## config.mk

```make
export PLATFORM = asap7
export DESIGN_NAME = mac_sequencer
export DESIGN_NICKNAME = d
export VERILOG_FILES = /design/src/rtl/mac_sequencer.sv
export SDC_FILE = /design/constraint.sdc
export NUM_CORES = 1
export LEC_CHECK = 0
export BUFFER_PORTS_ARGS = -buffer_cell BUFx2_ASAP7_75t_R
export CAP_MARGIN = 20
export CORE_UTILIZATION = 54
export CORNER = BC
export CTS_CLUSTER_DIAMETER = 30
export DETAILED_ROUTE_END_ITERATION = 10
export PLACE_DENSITY_LB_ADDON = 0.3
export SYNTH_ARGS = -nofsm -noshare
export SYNTH_HDL_FRONTEND = slang
export SYNTH_SLANG_ARGS = --single-unit
```

## constraint.sdc

```tcl
# times in ps, capacitances in fF
create_clock -name clk -period 240 [get_ports clk]
set_input_delay 12 -clock clk [delete_from_list [all_inputs] [get_ports clk]]
set_output_delay 12 -clock clk [all_outputs]
set_load 5 [all_outputs]
```

## src/rtl/mac_sequencer.sv

```systemverilog
// mac_sequencer: sequences a neuron MAC datapath.
// For each neuron: clear the accumulator, issue N_INPUTS operand loads,
// let the multiplier pipeline drain, strobe the activation register, then
// present the result with a valid/ready handshake. After the last neuron a
// one-cycle done pulse is emitted.
//
// Handshake: out_valid rises in OUT and stays high, with nrn_idx stable,
// until the cycle in which out_ready is also high; that cycle is the
// transfer. out_ready has no effect in any other state.
module mac_sequencer #(
    parameter int N_INPUTS  = 8,
    parameter int N_NEURONS = 4,
    parameter int IN_IDX_W  = 3,
    parameter int NRN_IDX_W = 2,
    parameter int MUL_LAT   = 1
) (
    input  logic                 clk,
    input  logic                 rst,
    input  logic                 start,
    input  logic                 abort,
    input  logic                 out_ready,
    output logic                 ld_input,
    output logic                 ld_weight,
    output logic [IN_IDX_W-1:0]  in_idx,
    output logic [NRN_IDX_W-1:0] nrn_idx,
    output logic                 acc_clr,
    output logic                 acc_en,
    output logic                 act_en,
    output logic                 out_valid,
    output logic                 busy,
    output logic                 done
);

    typedef enum logic [2:0] {
        S_IDLE  = 3'd0,
        S_CLR   = 3'd1,
        S_ISSUE = 3'd2,
        S_DRAIN = 3'd3,
        S_ACT   = 3'd4,
        S_OUT   = 3'd5,
        S_DONE  = 3'd6
    } state_t;

    // Drain counter must hold values 0..MUL_LAT.
    localparam int DR_W = $clog2(MUL_LAT + 2);

    localparam logic [IN_IDX_W-1:0]  IN_LAST  = IN_IDX_W'(N_INPUTS - 1);
    localparam logic [NRN_IDX_W-1:0] NRN_LAST = NRN_IDX_W'(N_NEURONS - 1);
    localparam logic [DR_W-1:0]      DR_LAST  = DR_W'(MUL_LAT);

    state_t               state, state_nx;
    logic [IN_IDX_W-1:0]  in_cnt, in_cnt_nx;
    logic [NRN_IDX_W-1:0] nrn_cnt, nrn_cnt_nx;
    logic [DR_W-1:0]      dr_cnt, dr_cnt_nx;
    logic [MUL_LAT:0]     lat_sr;
    logic                 abort_hit;

    // abort only matters once a run is in progress.
    assign abort_hit = abort && (state != S_IDLE);

    // Load strobes travel through MUL_LAT+1 stages to become accumulate strobes.
    assign acc_en  = lat_sr[MUL_LAT];
    assign in_idx  = in_cnt;
    assign nrn_idx = nrn_cnt;

    // State and counter registers.
    always_ff @(posedge clk or negedge rst) begin
        if (!rst) begin
            state   <= S_IDLE;
            in_cnt  <= '0;
            nrn_cnt <= '0;
            dr_cnt  <= '0;
        end else begin
            state   <= state_nx;
            in_cnt  <= in_cnt_nx;
            nrn_cnt <= nrn_cnt_nx;
            dr_cnt  <= dr_cnt_nx;
        end
    end

    // Latency shift register tracking the multiplier pipeline; flushed on abort.
    always_ff @(posedge clk or negedge rst) begin
        if (!rst) begin
            lat_sr <= '0;
        end else if (abort_hit) begin
            lat_sr <= '0;
        end else begin
            lat_sr[0] <= ld_input;
            for (int k = 1; k <= MUL_LAT; k++) begin
                lat_sr[k] <= lat_sr[k-1];
            end
        end
    end

    // Next-state logic and Moore output decode.
    always_comb begin
        state_nx   = state;
        in_cnt_nx  = in_cnt;
        nrn_cnt_nx = nrn_cnt;
        dr_cnt_nx  = dr_cnt;
        ld_input   = 1'b0;
        ld_weight  = 1'b0;
        acc_clr    = 1'b0;
        act_en     = 1'b0;
        out_valid  = 1'b0;
        busy       = (state != S_IDLE);
        done       = 1'b0;

        case (state)
            S_CLR:   acc_clr = 1'b1;
            S_ISSUE: begin
                ld_input  = 1'b1;
                ld_weight = 1'b1;
            end
            S_ACT:   act_en = 1'b1;
            S_OUT:   out_valid = 1'b1;
            S_DONE:  done = 1'b1;
            default: ;
        endcase

        if (abort_hit) begin
            state_nx   = S_IDLE;
            in_cnt_nx  = '0;
            nrn_cnt_nx = '0;
            dr_cnt_nx  = '0;
        end else begin
            case (state)
                S_IDLE: begin
                    if (start) begin
                        state_nx   = S_CLR;
                        nrn_cnt_nx = '0;
                        in_cnt_nx  = '0;
                    end
                end
                S_CLR: begin
                    state_nx  = S_ISSUE;
                    in_cnt_nx = '0;
                end
                S_ISSUE: begin
                    // in_idx holds at its last value through drain/act/out.
                    if (in_cnt == IN_LAST) begin
                        state_nx  = S_DRAIN;
                        dr_cnt_nx = '0;
                    end else begin
                        in_cnt_nx = in_cnt + IN_IDX_W'(1);
                    end
                end
                S_DRAIN: begin
                    if (dr_cnt == DR_LAST) begin
                        state_nx = S_ACT;
                    end else begin
                        dr_cnt_nx = dr_cnt + DR_W'(1);
                    end
                end
                S_ACT: state_nx = S_OUT;
                S_OUT: begin
                    if (out_ready) begin
                        in_cnt_nx = '0;
                        if (nrn_cnt == NRN_LAST) begin
                            state_nx   = S_DONE;
                            nrn_cnt_nx = '0;
                        end else begin
                            state_nx   = S_CLR;
                            nrn_cnt_nx = nrn_cnt + NRN_IDX_W'(1);
                        end
                    end
                end
                S_DONE:  state_nx = S_IDLE;
                default: state_nx = S_IDLE;
            endcase
        end
    end

endmodule
```

---- Yosys cells after proc, flatten, opt, wreduce, memory -nomap -nowiden ----
Cells that the tools add are included.
word-level totals
  word-level logic and storage cells ...... 60
  bits of input ports ..................... 5
  output and inout port bits .............. 13
  flip-flop bits (word level) ............. 12
cells by class
  reductions and logical operators ........ 10
  eq/ne operators ......................... 15
  multiplexer cells ....................... 27
  add/sub/neg operators ................... 3
operators by type and width
  cell                                                 number
  two-way mux 3 bit                                    10
  != test 3 bit, second input constant                 6
  one-hot mux 3 bit (6 select lines)                   1
  two-way mux 2 bit                                    8
  equality test 3 bit, second input constant           4
  one-hot mux 3 bit (4 select lines)                   1
  nonzero test 3 bit                                   3
  one-hot mux 2 bit (2 select lines)                   2
  AND reduction 4 bit                                  2
  equality test 3 x 2 -> 1 bit, second input constant  2
  AND reduction 3 bit                                  2
  two-way mux 1 bit                                    5
  nonzero test 5 bit                                   1
  adder 2 x 1 -> 2 bit, second input constant          2
  adder 3 x 1 -> 3 bit, second input constant          1
  equality test 3 x 1 -> 1 bit, second input constant  1
  logical NOT 3 bit                                    1
  equality test 2 x 1 -> 1 bit, second input constant  1
  equality test 2 bit, second input constant           1
  logical AND 1 bit                                    1

---- Logic depth before layout (Yosys ltp) ----
Gate-level depths: netlist of run 1.
  depth in word-level cells ............... 5
  depth in mapped cells ................... 6
  gate-level depth less buffers ........... 5

---- Worst setup path before layout of run 1 ----
No wires, ideal clock.
  path kind ............................... register -> register
  from .................................... reg state[0]
  to ...................................... reg in_cnt[1] (netlist: in_idx[1])
  arrival time ............................ 158.9 ps
  period minus slack after synthesis ...... 173.7 ps
  setup slack ............................. 66.3 ps
  stages on the path, launching flop included .. 7
  buffers on the path ..................... 1
  required time ........................... 225.2 ps
  cell sequence ........................... DFFASRHQNx1 -> BUFx4f -> OR4x1 -> OAI21x1 -> AO32x1 -> AO21x1 -> AO21x1
on the way
  cells in the longest elaborated chain, start to end .. 4
  elaborated cells on any way between the ends .. 13
ends and longest elaborated chain
  element                                                               RTL line  text
  start, declared                                                       51        state_t state, state_nx;
  start signal, assigned                                                74        state <= state_nx;
  nonzero test 3 bit                                                    59        assign abort_hit = abort && (state != S_IDLE);
  logical AND 1 bit                                                     59
  != test 3 bit (no source line) or nonzero test 5 bit (tied branches)  n/a
  AND reduction 4 bit (no source line)                                  n/a
  end signal, assigned                                                  75        in_cnt <= in_cnt_nx;
  end, declared                                                         52        logic [IN_IDX_W-1:0] in_cnt, in_cnt_nx;
Parallel ways exist; a longest one is shown, timed or not.
A chain may end at the register's enable or synchronous reset.

---- Worst setup path in the final report of run 1 ----
  from .................................... reg state[0]
  to ...................................... reg state[0]
on the way
  cells in the longest elaborated chain, start to end .. 4
  elaborated cells on any way between the ends .. 15
ends and longest elaborated chain
  element                               RTL line
  nonzero test 3 bit                    59
  logical AND 1 bit                     59
  != test 3 bit (no source line)        n/a
  AND reduction 4 bit (no source line)  n/a
Parallel ways exist; a longest one is shown, timed or not.

==> run summary, run 1 <==
CP max FO: 12
GRT Util Overall: 7.11%
Post CTS Setup Buffer Count: 0
Synth Flop Type: DFFASRHQNx1
First-pass GRT wire length: 395 um
Clock Skew: 2.23 ps
Comb pwr share: 62.4%
Largest net degree at the start of global routing: 13
Core Box Area: 21.3 sq um
Area growth syn-to-layout: 23.9%
Fmax: 5030 MHz
# DRC: 0
Vias in the first global route: 918
CTS tree: built
Worst EP arrival: 219 ps
Dpl hpwl: 177 um
Final Hold Fails: 0
Root buf cell: BUFx2
Vias per cell: 6.33
Sequential share of power: 24.8%
P_leak: 7.29 nW
Worst VDD drop: 9.09 mV
Startpoint Class: flop
Cts bufs inserted: 3
Row Count: 17
Mean Syn Cell Area: 0.132 sq um
Vias: 987
Synthesized cell area: 12.0 sq um
Share of cells above drive strength 1: 35.2%
# nets final: 128
GRT overflow: 0
Skew-Pair Late Insertion Delay: 31 ps
CP Class: flop to flop
Final ANT Viol Nets: 0
CP Capture Type: flop
Fin crit period: 199 ps
Post-cts sizing count: 0
DRT Pass-1 Iters: 2
Final wirelength: 239 um
Warnings from Yosys: 1
Register area share after synthesis: 38.0%
WL/cell: 1.53 um
Final Util: 69.6%
Pint: 0.253 mW
Net Switching: 0.230 mW
Clock tree buffer depth: 2
Hold crit path type: primary input to async pin
Hold buffers post-CTS: 4
Clock Pin Slew Worst Setup and Hold Paths: 18 ps
Final Non-Filler Cells: 156
Fin crit share: 82.8%
Max-slew violations: 0
Routability congestion estimate: 0.521
Final Setup Violations: 0
Asr flop ratio synth: 100%
Flip-flop and latch count after synthesis: 12
Clock group share of total power: 12.8%
Die X: 6.71 um
Placed Cells: 148
Net Sw Frac: 47.6%
Status: finished clean
Die area: 45.0 sq um
Slew @ Worst Pin: 73.0 ps
H-tree depth: 1
Height of the die: 6.71 um
Max-Cap Viols: 0
Inserted Diodes: 0
Initial Util: 56.2%
Req. time, crit path: 260 ps
RSZ-0062 raised after global routing: no
Max_slew headroom: 77.2%
Mapped Cells: 91
I/O pin count: 18
Synth cell types: 29
Violation count after the first detailed-route iteration: 18
Port Buf Inserts: 17
Setup TNS: 0 ps
CTS Sinks: 12
Pwr per Cell Area: 32600 mW/mm^2
[Yosys cell counts (3+ instances only)]
| cell type | number | area, sq um |
|---|---|---|
| DFFASRHQNx1 | 12 | 4.55 |
| AO21x1 | 11 | 0.962 |
| INVx1 | 11 | 0.481 |
| AND3x1 | 6 | 0.525 |
| AO32x1 | 6 | 0.700 |
| NAND2x1 | 5 | 0.437 |
| NOR2x1 | 4 | 0.350 |
| AND2x2 | 3 | 0.262 |
| AND2x4 | 3 | 0.437 |
| AOI21x1 | 3 | 0.350 |
[power by group through the flow]
| stage | sequential, mW | clock, mW | combinational, mW |
|---|---|---|---|
| finish | 0.119 | 0.0619 | 0.301 |
| global route | 0.121 | 0.0649 | 0.312 |
| detailed placement | 0.120 | 0 | 0.297 |
| global placement | 0.119 | 0 | 0.295 |
| floorplan | 0.0955 | 0 | 0.292 |
| CTS | 0.119 | 0.0627 | 0.300 |
[state kept, by name, summed over array words and instances, names as in the netlist]
name and count:
state 3, lat_sr 2, nrn_idx 2, in_idx 3, dr_cnt 2
[path summary, 6_finish.rpt]
check	from	to	slack, ps	cells after the start
min	rst	state[1]	3	3
max reg2reg	state[0]	state[0]	41	5
max in group asynchronous	rst	in_idx[2]	225	3
min reg2reg	lat_sr[0]	lat_sr[1]	33	1
min in group clk	abort	lat_sr[1]	6	3
max	state[0]	state[0]	41	5
[cell usage in the layout (no fill, tap or decap), types with 4 or more instances in the layout]
master	synthesis	routed
INVx1	11	11
AND3x1	6	6
BUFx2	1	24
DFFASRHQNx1	12	12
TIEHIx1	1	12
AO32x1	6	6
AO21x1	11	11
NOR2x1	4	4
NAND2x1	5	5
[routing by layer]
| layer | up-vias | GRT usage [%] | wire (um) |
|---|---|---|---|
| M1 | 366 | - | - |
| M2 | 530 | 14.5 | 83 |
| M3 | 74 | 14.5 | 120 |
| M4 | 17 | 2.14 | 22 |
| M5 | 0 | 3.78 | 13 |
| M6 | 0 | 0 | 0 |
| M7 | - | 0 | 0 |
[stage by stage]
step                instance area [sq um]  total power [mW]  setup slack [ps]  hold slack (ps)
finish                               14.8             0.483              41.3             3.43
global placement                     14.1             0.413              50.5             16.6
floorplan                            12.5             0.387              66.3            -4.90
global route                         14.8             0.498              38.6             4.40
CTS                                  14.8             0.481              44.1             4.18
detailed placement                   14.1             0.417              46.8             16.4
[cell families after synthesis]
group	count (synthesis)	synth area share (%)
and+or+nand+nor	28	22.4
AOI/OAI and AO/OA	30	27.6
DFF	12	38.0
buffers and inverters	19	10.2
xor gates and xnor gates	1	1.34
other	1	0.365
[critical path, stage by stage (launching register included)]
cell and delay, ps:
DFFASRHQNx1 71, INVx1 33, AND3x1 27, AO22x2 22, OA21x2 17, AO221x2 15
[area by class of cell]
| cell class | instances | area, sq um |
|---|---|---|
| clock buffers | 4 | 0.394 |
| fillers | 144 | 6.49 |
| inverters | 13 | 0.598 |
| multi-input cells | 59 | 6.15 |
| flip-flops and latches | 12 | 4.55 |
| well taps | 34 | 0.991 |
| tie cells | 12 | 0.525 |
| repair buffers | 22 | 1.62 |
No activity file was read; power rests on OpenSTA's default activity.
==> inputs of run 2 (changes only) <==
--- a/config.mk
+++ b/config.mk
@@ -7,7 +7,7 @@
 export LEC_CHECK = 0
 export BUFFER_PORTS_ARGS = -buffer_cell BUFx2_ASAP7_75t_R
 export CAP_MARGIN = 20
-export CORE_UTILIZATION = 54
+export CORE_UTILIZATION = 49
 export CORNER = BC
 export CTS_CLUSTER_DIAMETER = 30
 export DETAILED_ROUTE_END_ITERATION = 10
==> constraint.sdc (replaced) <==
# times in ps, capacitances in fF
create_clock -name clk -period 160 [get_ports clk]
set_input_delay 8 -clock clk [delete_from_list [all_inputs] [get_ports clk]]
set_output_delay 8 -clock clk [all_outputs]
set_load 5 [all_outputs]
==> run 2 against run 1 <==
  * Die area grew 7.1%
  * Clock power grew 50%
  * The run now ends with negative setup slack unresolved
  * Critical path type unchanged
  * Largest power group unchanged
  * Wire length up 15%
  * Critical endpoint is now in_idx[1]
==> run summary, run 2 (same netlist as run 1, synthesis figures left out) <==
Status: finished, violations left
Failing checks: negative setup slack
Die area: 48.2 sq um (+7.1%)
First-pass GRT wire length: 460 um (+16%)
Clock tree buffer depth: 2 (unchanged)
RSZ-0062 raised after global routing: yes
Skew-Pair Late Insertion Delay: 31 ps (about the same)
Violation count after the first detailed-route iteration: 12 (-6)
# nets final: 150 (+17%)
Share of cells above drive strength 1: 47.2% (+12 points)
Total power: 0.926 mW (+92%)
Delay-heaviest family, CP: compound AO/OA/AOI/OAI gates
M2 wire length: 86 um (+3.6%)
Placed Cells: 167 (+13%)
Vias per cell: 5.81 (-8.2%)
Largest net degree at the start of global routing: 13 (unchanged)
Core Box Area: 23.9 sq um (+12%)
Vias in the first global route: 1013 (+10%)
Max_slew headroom: 87.7% (+11 points)
Crit-path slowest cell: DFFASRHQNx1
Crit path cell chain: BUFx3, OR4x1, OAI21x1, AO32x1, AO21x1, AO21x1
Worst VDD drop: 19.0 mV (+110%)
Initial Util: 50.1% (-6.0 points)
CP Capture Type: flop
Fmax: 5800 MHz (+15%)
Final wirelength: 274 um (+15%)
Fin crit period: 172 ps (-26.2 ps)
Vias: 1046 (+6.0%)
Fin crit share: 108% (+25 points)
Cts bufs inserted: 3 (unchanged)
CP peak stage delay: 44 ps (-27 ps)
GRT Util Overall: 7.38% (+0.27 points)
Row Count: 18 (+1)
Port Buf Inserts: 17 (unchanged)
Hold crit path type: primary input to async pin
Worst EP arrival: 190 ps (-29 ps)
M4 WL post-DR: 28 um (+27%)
Height of the die: 6.94 um (+3.5%)
Final Setup Violations: 10 (+10)
Clock Pin Slew Worst Setup and Hold Paths: 18 ps (about the same)
Most frequent cells in the layout: BUFx3, BUFx2, DFFASRHQNx1, TIEHIx1, AO21x1
Setup TNS: -75.9 ps (-75.9 ps)
WL M3: 151 um (+26%)
Final ANT Viol Nets: 0 (unchanged)
Placement Setup Slack: -13.4 ps (-60.2 ps)
CP Class: flop to flop
Number of fill cells: 124 (-14%)
Most common cell after layout, fill and taps aside: BUFx3
Final Hold Fails: 0 (unchanged)
Max-Cap Viols: 0 (unchanged)
# DRC: 0 (unchanged)
Root buf cell: BUFx2
Routability congestion estimate: 0.496 (-4.9%)
Die X: 6.94 um (+3.5%)
Dpl hpwl: 211 um (+19%)
CP max FO: 5 (-7)
Clock Skew: 2.28 ps (+0.0495 ps)
R2R setup slack: -12 ps (-54 ps)
P_leak: 10.3 nW (+41%)
I/O pin count: 18 (unchanged)
WL/cell: 1.52 um (-0.64%)
GRT overflow: 0 (unchanged)
Final Non-Filler Cells: 180 (+15%)
Req. time, crit path: 177 ps (-83 ps)
Area growth syn-to-layout: 45.9%
Inserted Diodes: 0 (unchanged)
Pwr per Cell Area: 53000 mW/mm^2 (+63%)
CTS tree: built
DRT Pass-1 Iters: 3 (+1)
Critical path's most frequent cell: AO21x1
Startpoint Class: flop
Worst setup margin: -12.5 ps (-53.8 ps)
H-tree depth: 1 (unchanged)
Max-slew violations: 0 (unchanged)
Slew @ Worst Pin: 39.4 ps (-33.6 ps)
CTS Sinks: 12 (unchanged)
WP buf/inv: 1 (unchanged)
run 2: stage by stage:
step	hold slack, ps	cell area [sq um]	utilization (%)
global route	0.402	17.5	73.1
detailed placement	12.5	15.8	66.2
CTS	1.24	17.0	71.4
finish	0.0626	17.5	73.1
global placement	12.5	15.8	66.2
floorplan	-8.90	12.5	-
run 2: area by class of cell:
type                            instances  area (sq um)  area share [%]
Inverter                               13         0.642            3.67
Sequential cell                        12          4.55            26.0
Tie cell                               12         0.525            3.01
Multi-Input combinational cell         59          6.28            36.0
Timing Repair Buffer                   44          4.02            23.0
Tap cell                               36          1.05            6.01
Clock buffer                            4         0.394            2.25
run 2: routing by layer:
layer	global-route usage, %	vias up	part of all wire (%)
M1	-	410	-
M2	15.7	543	31
M3	16.0	75	55
M4	2.30	18	10
M5	1.74	0	2.9
M6	0	0	0
M7	0	-	0
run 2: worst reg2reg max path, stage by stage (launching register included):
cell and delay [ps]:
DFFASRHQNx1 44, BUFx3 20, OR4x1 28, OAI21x1 13, AO32x1 27, AO21x1 14
AO21x1 14
run 2: final timing paths:
| check | start | to | cells after the start |
|---|---|---|---|
| max | state[0] | in_idx[1] | 6 |
| min | rst | state[2] | 3 |
| max reg2reg | state[0] | in_idx[1] | 6 |
| min reg2reg | lat_sr[0] | lat_sr[1] | 1 |
| max in group asynchronous | rst | in_idx[1] | 3 |
| min in group clk | abort | lat_sr[1] | 3 |
run 2: what timing repair did:
| item | in CTS | in global routing |
|---|---|---|
| pin swaps | 6 | 5 |
| endpoints found under the setup margin | 15 | 15 |
| hold buffers | 4 | 0 |
| hold endpoints to repair | 14 | 0 |
| resized for setup | 10 | 12 |
| setup buffers | 4 | 1 |
run 2: power breakdown:
group / internal [mW] / switching (mW) / leakage, nW / total, mW
combinational: 0.356 / 0.337 / 8.79 / 0.694
sequential: 0.122 / 0.0180 / 1.25 / 0.139
clock: 0.0532 / 0.0397 / 0.283 / 0.0928
total: 0.531 / 0.395 / 10.3 / 0.926
==> inputs of run 3 (changes only) <==
==> config.mk (replaced) <==
export PLATFORM = asap7
export DESIGN_NAME = mac_sequencer
export DESIGN_NICKNAME = d
export VERILOG_FILES = /design/src/rtl/mac_sequencer.sv
export SDC_FILE = /design/constraint.sdc
export NUM_CORES = 1
export LEC_CHECK = 0
export CAP_MARGIN = 20
export CORE_UTILIZATION = 55
export CORNER = BC
export CTS_CLUSTER_DIAMETER = 15
export DETAILED_ROUTE_END_ITERATION = 10
export DONT_BUFFER_PORTS = 1
export PLACE_DENSITY_LB_ADDON = 0.3
export SYNTH_ARGS = -nofsm -noshare
export SYNTH_HDL_FRONTEND = slang
export SYNTH_SLANG_ARGS = --single-unit
==> run 3 against run 2 <==
  * The flow still finishes with violations (negative setup slack)
  * Combinational power is 2% higher
  * Clock skew is 0.27 ps lower
  * Register-to-register slack worse by 9.6 ps
  * Final area down 1.1%
  * Worst hold slack better by 0.71 ps
  * Maximum frequency decreased by 5.3%
  * Die area down 7.8%
  * Sequential power barely moved
  * Core utilization grew 14 points
  * Critical path depth up 1
  * Setup slack worse by 9.6 ps
  * First-iteration DRC count increased by 130%
==> run summary, run 3 (same netlist as run 1, synthesis figures left out) <==
GRT overflow: 0 (unchanged)
Number of fill cells: 79 (-36%)
M2 wire length: 105 um (+22%)
Fin crit period: 182 ps (+9.64 ps)
Most common cell after layout, fill and taps aside: BUFx3
Fin crit share: 114% (+6.0 points)
Violation count after the first detailed-route iteration: 27 (+15)
CP Capture Type: flop
Final Non-Filler Cells: 171 (-5.0%)
Final Setup Violations: 16 (+6)
Hold crit path type: primary input to flop
R2r startpoint: state[0]
# nets final: 145 (-3.3%)
WL M3: 183 um (+21%)
Share of cells above drive strength 1: 47.5% (+0.26 points)
Vias: 1168 (+12%)
Port Buf Inserts: 0 (-17)
Clock tree buffer depth: 2 (unchanged)
Clock Pin Slew Worst Setup and Hold Paths: 18 ps (about the same)
Most frequent cells in the layout: BUFx3, DFFASRHQNx1, TIEHIx1
Max-Cap Viols: 0 (unchanged)
Routability congestion estimate: 0.531 (+7.1%)
CP Class: flop to flop
Placed Cells: 152 (-9.0%)
GRT Util Overall: 9.70% (+2.3 points)
Worst VDD drop: 17.2 mV (-9.4%)
Inserted Diodes: 0 (unchanged)
Total power: 0.943 mW (+1.8%)
M4 WL post-DR: 59 um (+110%)
Cts bufs inserted: 3 (unchanged)
RSZ-0062 raised after global routing: yes
Area growth syn-to-layout: 44.3%
Largest net degree at the start of global routing: 13 (unchanged)
Max_slew headroom: 86.6% (-1.1 points)
CTS tree: built
Status: finished, violations left
Final ANT Viol Nets: 0 (unchanged)
DRT Pass-1 Iters: 2 (-1)
Clock Skew: 2.00 ps (-0.271 ps)
Slew @ Worst Pin: 43.0 ps (+3.62 ps)
Failing checks: negative setup slack
Hold depth: 3
Height of the die: 6.67 um (-4.0%)
Startpoint Class: flop
Vias per cell: 6.83 (+18%)
Row Count: 16 (-2)
Root buf cell: BUFx2
Worst setup margin: -22.1 ps (-9.64 ps)
Cells on worst reg2reg path: 7 (+1)
WL/cell: 2.09 um (+37%)
CTS Sinks: 12 (unchanged)
Die X: 6.67 um (-4.0%)
H-tree depth: 1 (unchanged)
I/O pin count: 18 (unchanged)
Reg2Reg Capture Point: state[2]
Die area: 44.4 sq um (-7.8%)
Pwr per Cell Area: 54600 mW/mm^2 (+3.0%)
Top Layer Used: M5
P_leak: 10.6 nW (+2.8%)
R2R setup slack: -22 ps (-10 ps)
First-pass GRT wire length: 512 um (+11%)
Final wirelength: 357 um (+30%)
Fmax: 5490 MHz (-5.3%)
Worst Hold Launch: abort
Worst EP arrival: 201 ps (+11 ps)
Final Hold Fails: 0 (unchanged)
Initial Util: 60.4% (+10 points)
Vias in the first global route: 1012 (-0.099%)
Skew-Pair Late Insertion Delay: 31 ps (about the same)
Max-slew violations: 0 (unchanged)
Hold EP: lat_sr[1]
CP max FO: 4 (-1)
Core Box Area: 19.8 sq um (-17%)
Req. time, crit path: 179 ps (about the same)
Dpl hpwl: 202 um (-4.1%)
# DRC: 0 (unchanged)
## run 3: cell types whose count changed in the layout (fill, tap and decap cells not counted), sizes merged
cell | previous run | this run
BUF | 48 | 43
## run 3: worst max-delay path, cell delays in order (launching register included)
cell and delay (ps):
DFFASRHQNx1 44, BUFx6f 17, BUFx6f 13, AND2x4 17, AND2x4 16, AO22x2 24, AOI211x1 15, AO32x1 22
## run 3: stage by stage
stage	setup slack (ps)	hold WS, ps	TNS [ps]	util (%)	instance area, sq um
floorplan	-10.1	-8.90	-38.5	-	12.5
global placement	-10.2	-8.62	-49.9	75.5	15.0
detailed placement	-12.4	-8.63	-67.9	75.5	15.0
CTS	-19.1	1.03	-152	85.8	17.0
global route	-23.9	0.195	-208	87.1	17.3
finish	-22.1	0.775	-166	87.1	17.3
## run 3: power breakdown
group          internal, mW  switching [mW]
logic                 0.359           0.349
clock network        0.0532          0.0404
registers             0.121          0.0198
total                 0.534           0.409
## run 3: worst max path at each step
stage	startpoint	endpoint	slack, ps
global route	state[0]	state[2]	-24
global placement	state[2]	in_idx[1]	-10
floorplan	state[0]	in_idx[1]	-10
CTS	state[0]	out_valid	-19
finish	state[0]	state[2]	-22
detailed placement	state[2]	in_idx[1]	-12
## run 3: routing by layer
layer / track usage (%) / vias up
M5: 2.49 / 0
M1: - / 400
M2: 20.6 / 614
M7: 0 / -
M3: 20.4 / 140
M4: 3.69 / 14
M6: 0 / 0
## run 3: timing repair
action	CTS	global route
setup buffers	6	1
gates cloned	0	0
setup endpoints to repair	13	17
hold endpoints to repair	20	0
resized for setup	10	4
pin swaps	9	6
hold buffers	8	0
## run 3: layout make-up
class | instances | area (sq um) | share of cell area (%)
flip-flops and latches | 12 | 4.55 | 26.3
multi-input cells | 59 | 6.49 | 37.6
tie cells | 12 | 0.525 | 3.04
repair buffers | 39 | 3.79 | 21.9
inverters | 13 | 0.598 | 3.46
clock buffers | 4 | 0.394 | 2.28
well taps | 32 | 0.933 | 5.40
